File: src/rtl/code_pkg.sv
// Shared Hamming(11,7) serial-link definitions, used by both the encoder and
// the receiver (code_merge) sides.
//   BIT_CYCLES_DEF / SAMPLE_POINT_DEF : default serial timing
//   CODE_W / DATA_W                   : codeword and payload widths
//   state_e                           : receiver state machine encoding
//   PARITY_POS / DATA_POS             : Hamming positions (1-based)
//   SYN_MASK                          : per-syndrome-bit masks over codeword bits
package code_pkg;

  localparam int unsigned BIT_CYCLES_DEF   = 16;
  localparam int unsigned SAMPLE_POINT_DEF = 7;

  localparam int unsigned CODE_W = 11;
  localparam int unsigned DATA_W = 7;

  typedef enum logic [1:0] {
    IDLE   = 2'd0,
    SHIFT  = 2'd1,
    DECODE = 2'd2
  } state_e;

  localparam int unsigned PARITY_POS [4]      = '{1, 2, 4, 8};
  localparam int unsigned DATA_POS   [DATA_W] = '{3, 5, 6, 7, 9, 10, 11};

  // Codeword bit i is Hamming position i+1; mask b selects the bits whose
  // position has bit b set, so XOR-reducing under it gives syndrome bit b.
  localparam logic [CODE_W-1:0] SYN_MASK [4] = '{11'h555, 11'h666, 11'h078, 11'h780};

endpackage

File: src/rtl/hamming11_dec.sv
// Combinational Hamming(11,7) decoder.
//   code_in  : raw 11-bit codeword (bit i = position i+1)
//   data_out : 7 data bits (positions 3,5,6,7,9,10,11), corrected when possible
//   errfix   : syndrome in 1..11, the addressed bit was flipped back
//   errbad   : syndrome in 12..15, data passed through uncorrected
module hamming11_dec
  import code_pkg::*;
(
  input  logic [CODE_W-1:0] code_in,
  output logic [DATA_W-1:0] data_out,
  output logic              errfix,
  output logic              errbad
);

  logic [3:0]        syn;
  logic [CODE_W-1:0] fixed;

  for (genvar b = 0; b < 4; b++) begin : g_syn
    assign syn[b] = ^(code_in & SYN_MASK[b]);
  end

  always_comb begin
    fixed  = code_in;
    errfix = 1'b0;
    errbad = 1'b0;
    if (syn != 4'd0) begin
      if (syn <= 4'(CODE_W)) begin
        fixed  = code_in ^ (11'd1 << (syn - 4'd1));
        errfix = 1'b1;
      end else begin
        errbad = 1'b1;
      end
    end
  end

  for (genvar j = 0; j < DATA_W; j++) begin : g_data
    assign data_out[j] = fixed[DATA_POS[j]-1];
  end

endmodule

File: src/rtl/code_merge.sv
// Serial Hamming(11,7) receiver: samples an LSB-first codeword framed by
// 'sending', then decodes it and publishes the result with a done pulse.
//   clk, reset : rising-edge clock, synchronous active-high reset
//   codein     : serial line, BIT_CYCLES clocks per bit
//   sending    : frame valid, a rising edge starts a frame (in IDLE only)
//   codeout    : last complete raw codeword
//   dataout    : corrected data of that word; errfix / errbad its status
//   done       : one-cycle pulse when the outputs above update
//   frame_err  : one-cycle pulse when sending drops before the last bit
//   busy       : receiver in SHIFT or DECODE
module code_merge
  import code_pkg::*;
#(
  parameter int unsigned BIT_CYCLES   = BIT_CYCLES_DEF,
  parameter int unsigned SAMPLE_POINT = SAMPLE_POINT_DEF
) (
  input  logic              clk,
  input  logic              reset,
  input  logic              codein,
  input  logic              sending,
  output logic [CODE_W-1:0] codeout,
  output logic [DATA_W-1:0] dataout,
  output logic              done,
  output logic              errfix,
  output logic              errbad,
  output logic              frame_err,
  output logic              busy
);

  localparam int unsigned CNT_W = (BIT_CYCLES > 1) ? $clog2(BIT_CYCLES) : 1;

  state_e            state_q, state_d;
  logic [CNT_W-1:0]  cnt_q, cnt_d;
  logic [3:0]        idx_q, idx_d;
  logic [CODE_W-1:0] shift_q, shift_d;
  logic              sending_q, sending_d;
  logic [CODE_W-1:0] codeout_q, codeout_d;
  logic [DATA_W-1:0] dataout_q, dataout_d;
  logic              errfix_q, errfix_d;
  logic              errbad_q, errbad_d;
  logic              done_q, done_d;
  logic              ferr_q, ferr_d;

  logic [DATA_W-1:0] dec_data;
  logic              dec_fix, dec_bad;
  logic              sample;

  hamming11_dec u_dec (
    .code_in  (shift_q),
    .data_out (dec_data),
    .errfix   (dec_fix),
    .errbad   (dec_bad)
  );

  assign sample = (cnt_q == CNT_W'(SAMPLE_POINT));

  always_comb begin
    state_d   = state_q;
    cnt_d     = cnt_q;
    idx_d     = idx_q;
    shift_d   = shift_q;
    sending_d = sending;
    codeout_d = codeout_q;
    dataout_d = dataout_q;
    errfix_d  = errfix_q;
    errbad_d  = errbad_q;
    done_d    = 1'b0;
    ferr_d    = 1'b0;
    unique case (state_q)
      IDLE: begin
        if (sending && !sending_q) begin
          state_d = SHIFT;
          cnt_d   = '0;
          idx_d   = '0;
        end
      end
      SHIFT: begin
        if (sample) shift_d[idx_q] = codein;
        // Last-bit sample takes priority so a drop of sending on that very
        // edge still completes the frame.
        if (sample && idx_q == 4'(CODE_W - 1)) begin
          state_d = DECODE;
        end else if (!sending) begin
          state_d = IDLE;
          ferr_d  = 1'b1;
        end else if (cnt_q == CNT_W'(BIT_CYCLES - 1)) begin
          cnt_d = '0;
          idx_d = idx_q + 4'd1;
        end else begin
          cnt_d = cnt_q + 1'b1;
        end
      end
      DECODE: begin
        state_d   = IDLE;
        done_d    = 1'b1;
        codeout_d = shift_q;
        dataout_d = dec_data;
        errfix_d  = dec_fix;
        errbad_d  = dec_bad;
      end
      default: state_d = IDLE;
    endcase
  end

  always_ff @(posedge clk) begin
    if (reset) begin
      state_q   <= IDLE;
      cnt_q     <= '0;
      idx_q     <= '0;
      shift_q   <= '0;
      sending_q <= 1'b0;
      codeout_q <= '0;
      dataout_q <= '0;
      errfix_q  <= 1'b0;
      errbad_q  <= 1'b0;
      done_q    <= 1'b0;
      ferr_q    <= 1'b0;
    end else begin
      state_q   <= state_d;
      cnt_q     <= cnt_d;
      idx_q     <= idx_d;
      shift_q   <= shift_d;
      sending_q <= sending_d;
      codeout_q <= codeout_d;
      dataout_q <= dataout_d;
      errfix_q  <= errfix_d;
      errbad_q  <= errbad_d;
      done_q    <= done_d;
      ferr_q    <= ferr_d;
    end
  end

  assign codeout   = codeout_q;
  assign dataout   = dataout_q;
  assign errfix    = errfix_q;
  assign errbad    = errbad_q;
  assign done      = done_q;
  assign frame_err = ferr_q;
  assign busy      = (state_q != IDLE);

endmodule

File: config.mk
export PLATFORM = asap7
export DESIGN_NAME = code_merge
export DESIGN_NICKNAME = d
export VERILOG_FILES = /design/src/rtl/code_pkg.sv /design/src/rtl/hamming11_dec.sv /design/src/rtl/code_merge.sv
export SDC_FILE = /design/constraint.sdc
export NUM_CORES = 1
export LEC_CHECK = 0
export BUFFER_PORTS_ARGS = -buffer_cell BUFx4_ASAP7_75t_R
export CORE_UTILIZATION = 50
export CORNER = BC
export CTS_CLUSTER_DIAMETER = 50
export CTS_CLUSTER_SIZE = 20
export DETAILED_ROUTE_END_ITERATION = 7
export GPL_ROUTABILITY_DRIVEN = 0
export GPL_TIMING_DRIVEN = 0
export PLACE_DENSITY = 0.79
export SYNTH_ARGS = -nofsm -noshare
export SYNTH_HDL_FRONTEND = slang
export SYNTH_SLANG_ARGS = --single-unit
File: constraint.sdc
# times in ps, capacitances in fF
create_clock -name clk -period 220 [get_ports clk]
set_input_delay 11 -clock clk [delete_from_list [all_inputs] [get_ports clk]]
set_output_delay 11 -clock clk [all_outputs]
set_load 0.5 [all_outputs]
==> flow_metrics.py, run 1 <==
metrics = {
    "layout": {
        "drive_gt1_share_pct": 41.44,
        "fin_nets": 336,
        "final_core_util_pct": 58.39,
        "final_cell_mix": "44 x DFFHQNx1, 42 x INVx1, 24 x BUFx4, 23 x BUFx2, 23 x AND3x1",
        "fill_cells": 380,
        "multi_input_area_um2": 22.18,
        "final_area_um2": 44.13,
        "diodes": 0,
        "regArea_um2": 12.83,
        "mostFrequentLayoutCell": "DFFHQNx1",
        "area_delta_synth_final_pct": 13.58,
    },
    "place": {
        "io_buffers": 24,
        "dp.final_hpwl_um": 523.6,
        "place_area_um2": 43.17,
    },
    "critical_path": {
        "cp_max_fo": 10,
        "cp_slowest_cell": "DFFHQNx1",
        "critPathMaxStageDelay_ps": 58,
        "required_ps": 254,
        "reg2reg_to": "dataout[3]$_SDFFE_PP0P_",
        "reg2reg_from": "shift_q[2]$_SDFFE_PP0P_",
        "arrival_ps": 244,
        "path_cells": "XNOR2x1, XNOR2x1, XNOR2x2, BUFx6f, OA31x2, AO221x2",
        "crit_type": "reg2reg",
        "worstSetupEndpointType": "flip-flop",
        "cp_common_cell": "XNOR2x1",
        "r2r_cells": 6,
        "reg2reg_setup_slack_ps": 10,
        "start_kind": "flip-flop",
    },
    "clocking": {
        "cts_setup_buffers": 0,
        "holdBufCountCts": 3,
        "cts_resized": 0,
        "cts_root_buf": "BUFx2",
        "clockBufferDepth": 2,
        "numCtsBuffers": 5,
        "cts.sinks": 44,
        "cts_max_level": 2,
        "clk_pin_slew_ps": 30,
        "clock_latency_ps": 41,
        "tritoncts": "built",
    },
    "hold_path": {
        "hold_class": "in2reg",
        "holdPathEnd": "sending_q$_SDFF_PP0_",
        "hp-start": "sending",
        "hold_path_depth": 3,
    },
    "sta": {
        "slew_viol_final": 0,
        "finalSetupViolCount": 0,
        "fin_crit_ps": 210.3,
        "fin_skew_ps": 3.953,
        "fmax_mhz": 4755,
        "worst_slew_pin_slew_ps": 53.91,
        "maxSlewHeadroom_pct": 83.15,
        "setup_tns_ps": 0,
        "rsz0062_at_grt": "no",
        "finalHoldViolations": 0,
        "fin_crit_sh_pct": 95.60,
    },
    "yosys": {
        "ys_warn_count": 1,
        "synth.net_count": 302,
        "syn_inst": 298,
        "yosys.area.top_type_share_pct": 33.02,
        "synth_cell_types": 29,
        "synth.area.top_cells": "DFFHQNx1 33%, OA31x2 7.9%, OA211x2 6.6%",
        "yosysTopAreaCell": "DFFHQNx1",
        "yosys_register_bits": 44,
        "syn_area_per_cell_um2": 0.1304,
        "netlist_area_um2": 38.86,
        "synth_seq_area_share_pct": 33.02,
    },
    "route": {
        "dr_total_vias": 2673,
        "wl_um": 697,
        "drc": 0,
        "ant_nets": 0,
        "drt_pre_antenna_iters": 3,
        "vias_per_cell": 6.733,
        "drt-initial-drc-count": 55,
        "wl_per_cell_um": 1.756,
    },
    "floorplan": {
        "ios": 27,
        "rows": 32,
        "die_height_um": 10.82,
        "die_w_um": 10.82,
        "dieArea_um2": 117.0,
        "start_util_pct": 51.41,
        "coreArea_um2": 75.58,
    },
    "grt": {
        "track_usage_pct": 7.629,
        "overflow": 0,
        "grt_pass1_wl_um": 1129,
        "grt_max_degree": 14,
        "grt_pass1_vias": 2496,
    },
    "run_status": {
        "status": "finished, final reports clean",
    },
    "power": {
        "p_leak_nw": 29.70,
        "powerDensity_nw_per_um2": 11590,
        "peakVddDrop_v": 0.003244,
    },
    "job": {
        "max-cap-violations": 0,
    },
}
per-stage QoR:
stage | total power, mW | instances | setup WS, ps | hold slack, ps
2_1_floorplan | 0.3431 | 298 | 17.48 | 13.96
3_3_place_gp | 0.3494 | 386 | 10.91 | 36.23
3_5_place_dp | 0.3496 | 386 | 9.467 | 36.14
4_1_cts | 0.5137 | 397 | 9.459 | 1.686
5_1_grt | 0.5230 | 397 | 5.776 | 0.7939
6_report | 0.5117 | 397 | 9.685 | 3.054
kinds of logic (layout without fill, tap and decap cells):
family / after synthesis / after routing / synth area share, %
DFF: 44 / 44 / 33.02
xor gates and xnor gates: 18 / 18 / 7.767
AOI/OAI and AO/OA: 74 / 74 / 26.75
and+or+nand+nor: 97 / 97 / 22.55
buffers and inverters: 65 / 100 / 9.906
cell usage after synthesis, drive strengths merged:
master / number
BUF: 23
AO221: 7
AOI221: 1
NOR2: 11
AND2: 14
AND3: 23
OAI21: 5
AND5: 2
XOR2: 6
INV: 42
OA211: 22
OR2: 1
AOI211: 3
AO31: 1
AOI21: 2
NOR3: 1
AO32: 1
DFFHQN: 44
OA31: 14
NAND2: 21
OR3: 14
OR4: 10
OA21: 12
AO21: 6
XNOR2: 12
final cells by class:
cell class,count,share of cell area (%)
multi-input cells,189,50.25
plain buffers,23,4.559
repair buffers,27,6.046
flip-flops and latches,44,29.07
clock inverters,1,0.1652
inverters,42,4.163
well taps,64,4.229
clock buffers,7,1.520
sequential cells by signal, summed over array words and instances, names as in the netlist:
name and count:
cnt_q 4, codeout 11, dataout 7, done 1
errbad 1, errfix 1, frame_err 1, idx_q 4
sending_q 1, shift_q 11, state_q 2
worst max-delay path by stage:
stage | startpoint | end | slack [ps] | cells after the start
after global routing | shift_q[2]$_SDFFE_PP0P_ | dataout[3]$_SDFFE_PP0P_ | 6 | 6
after global placement | shift_q[2]$_SDFFE_PP0P_ | dataout[3]$_SDFFE_PP0P_ | 11 | 6
after CTS | shift_q[2]$_SDFFE_PP0P_ | dataout[3]$_SDFFE_PP0P_ | 9 | 6
after detailed placement | shift_q[2]$_SDFFE_PP0P_ | dataout[3]$_SDFFE_PP0P_ | 9 | 6
after floorplan | shift_q[2]$_SDFFE_PP0P_ | dataout[4]$_SDFFE_PP0P_ | 17 | 6
final | shift_q[2]$_SDFFE_PP0P_ | dataout[3]$_SDFFE_PP0P_ | 10 | 6
power breakdown:
part / switching (mW) / internal, mW / total (mW)
Clock: 0.102 / 0.0702 / 0.173
Combinational: 0.0226 / 0.0146 / 0.0372
Sequential: 0.000953 / 0.301 / 0.302
Total: 0.126 / 0.386 / 0.512
per-layer routing:
layer / global-route usage (%) / share of wire (%) / wire (µm) / vias to the layer above
M1: - / - / - / 1079
M2: 16.21 / 37 / 261 / 1428
M3: 16.27 / 52 / 363 / 139
M4: 1.996 / 6.9 / 48 / 27
M5: 2.407 / 3.4 / 24 / 0
M6: 0 / 0 / 0 / 0
M7: 0 / 0 / 0 / -
critical path, delay by kind of cell (launching register included):
family | cells | cell delay [ps]
xor+xnor | 3 | 79
flops | 1 | 58
compound gates | 2 | 46
buf+inv | 1 | 19
(Power assumes the default switching activity.)
==> inputs of run 2 (changes only) <==
GPL_TIMING_DRIVEN = 1   (was 0)
==> flow_metrics.py, run 2 (synthesized netlist as in run 1, its figures left out) <==
metrics = {
    "grt": {
        "grt_pass1_vias": 2374,
        "track_usage_pct": 6.858,
        "grt_max_degree": 19,
        "grt_pass1_wl_um": 1033,
        "overflow": 0,
    },
    "layout": {
        "multi_input_area_um2": 22.18,
        "drive_gt1_share_pct": 40.55,
        "area_delta_synth_final_pct": 13.09,
        "mostFrequentLayoutCell": "DFFHQNx1",
        "finalNonFillerCells": 392,
        "diodes": 0,
        "regArea_um2": 12.83,
        "final_cell_mix": "44 x DFFHQNx1, 42 x INVx1, 26 x BUFx4, 23 x AND3x1, 22 x OA211x2",
        "fin_nets": 331,
        "final_core_util_pct": 58.14,
        "fill_cells": 373,
    },
    "hold_path": {
        "hp-start": "reset",
        "hold_class": "in2reg",
        "hold_path_depth": 3,
        "holdPathEnd": "cnt_q[0]$_SDFFE_PP0P_",
    },
    "critical_path": {
        "crit_type": "reg2reg",
        "crit_start": "shift_q[4]$_SDFFE_PP0P_",
        "reg2reg_from": "shift_q[4]$_SDFFE_PP0P_",
        "start_kind": "flip-flop",
        "arrival_ps": 238,
        "required_ps": 252,
        "r2r_cells": 5,
        "reg2reg_setup_slack_ps": 15,
        "cp_max_fo": 13,
        "reg2reg_to": "dataout[6]$_SDFFE_PP0P_",
        "worstSetupEndpointType": "flip-flop",
    },
    "sta": {
        "worst_slack_ps": 14.80,
        "rsz0062_at_grt": "no",
        "fin_skew_ps": 3.524,
        "finalSetupViolCount": 0,
        "slew_viol_final": 0,
        "fin_crit_ps": 205.2,
        "worst_slew_pin_slew_ps": 78.65,
        "fin_crit_sh_pct": 93.27,
        "maxSlewHeadroom_pct": 75.42,
        "setup_tns_ps": 0,
        "fmax_mhz": 4873,
        "finalHoldViolations": 0,
    },
    "clocking": {
        "cts_root_buf": "BUFx2",
        "cts_resized": 0,
        "cts_setup_buffers": 0,
        "clk_pin_slew_ps": 30,
        "tritoncts": "built",
        "numCtsBuffers": 5,
        "cts_max_level": 2,
        "clockBufferDepth": 2,
        "clock_latency_ps": 41,
        "cts.sinks": 44,
        "holdBufCountCts": 4,
    },
    "route": {
        "drc": 0,
        "wl_um": 627,
        "ant_nets": 0,
        "wl_per_cell_um": 1.599,
        "wl_m3_um": 320,
        "vias_per_cell": 6.594,
        "wl_m4_um": 47,
        "dr_total_vias": 2585,
        "drt-initial-drc-count": 46,
        "drt_pre_antenna_iters": 4,
        "wl_m2_um": 245,
    },
    "floorplan": {
        "coreArea_um2": 75.58,
        "die_w_um": 10.82,
        "ios": 27,
        "rows": 32,
        "start_util_pct": 51.41,
        "dieArea_um2": 117.0,
        "die_height_um": 10.82,
    },
    "power": {
        "powerDensity_nw_per_um2": 12470,
        "peakVddDrop_v": 0.003844,
        "p_leak_nw": 29.29,
    },
    "place": {
        "dp.final_hpwl_um": 478.8,
        "dp_cells": 379,
        "dp_worst_setup_slack_ps": 16.05,
        "io_buffers": 26,
    },
    "run_status": {
        "status": "finished, final reports clean",
    },
    "job": {
        "max-cap-violations": 0,
    },
}
==> run 2: cell types whose count changed in the layout (fill, tap and decap cells not counted) <==
cell | previous run | this run
BUFx12 | 1 | 0
BUFx2 | 23 | 11
INVx3 | 1 | 0
BUFx24 | 0 | 1
BUFx4 | 24 | 26
BUFx6f | 3 | 0
BUFx3 | 5 | 14
==> run 2: routing by layer <==
layer / share of wire, % / global-route usage, % / up-vias
M4: 7.5 / 1.925 / 19
M3: 51 / 14.59 / 97
M5: 2.2 / 1.667 / 0
M7: 0 / 0 / -
M6: 0 / 0 / 0
M2: 39 / 14.93 / 1401
M1: - / - / 1068
==> run 2: metrics by stage <==
| step | hold slack, ps | instance area (µm²) | power [mW] |
|---|---|---|---|
| floorplan | 13.96 | 38.86 | 0.3431 |
| global placement | 36.02 | 42.59 | 0.3483 |
| detailed placement | 36.20 | 42.59 | 0.3486 |
| CTS | 1.381 | 43.87 | 0.5495 |
| global route | 0.5780 | 43.94 | 0.5619 |
| finish | 2.566 | 43.94 | 0.5481 |
==> run 2: final cells by class <==
cell class	instances	share of cell area [%]
multi-input cells	189	50.46
repair buffers	45	9.655
inverters	42	4.180
flip-flops and latches	44	29.20
well taps	64	4.247
clock buffers	8	2.256
==> run 2: how the worst max path moves through the flow <==
stage / end / depth (start not counted)
floorplan: dataout[4]$_SDFFE_PP0P_ / 6
global placement: dataout[6]$_SDFFE_PP0P_ / 5
detailed placement: dataout[6]$_SDFFE_PP0P_ / 5
CTS: dataout[6]$_SDFFE_PP0P_ / 5
global route: dataout[3]$_SDFFE_PP0P_ / 5
finish: dataout[6]$_SDFFE_PP0P_ / 5
==> run 2: power by group <==
part	internal, mW	leakage (nW)	switching (mW)
logic	0.0152	21.2	0.0212
clock network	0.108	0.805	0.102
registers	0.301	7.25	0.00109
==> run 2: critical path: stages (launching register included) <==
cell and delay (ps):
DFFHQNx1 56, XNOR2x1 24, XNOR2x1 20, XNOR2x2 40
OA31x2 31, AO221x2 23
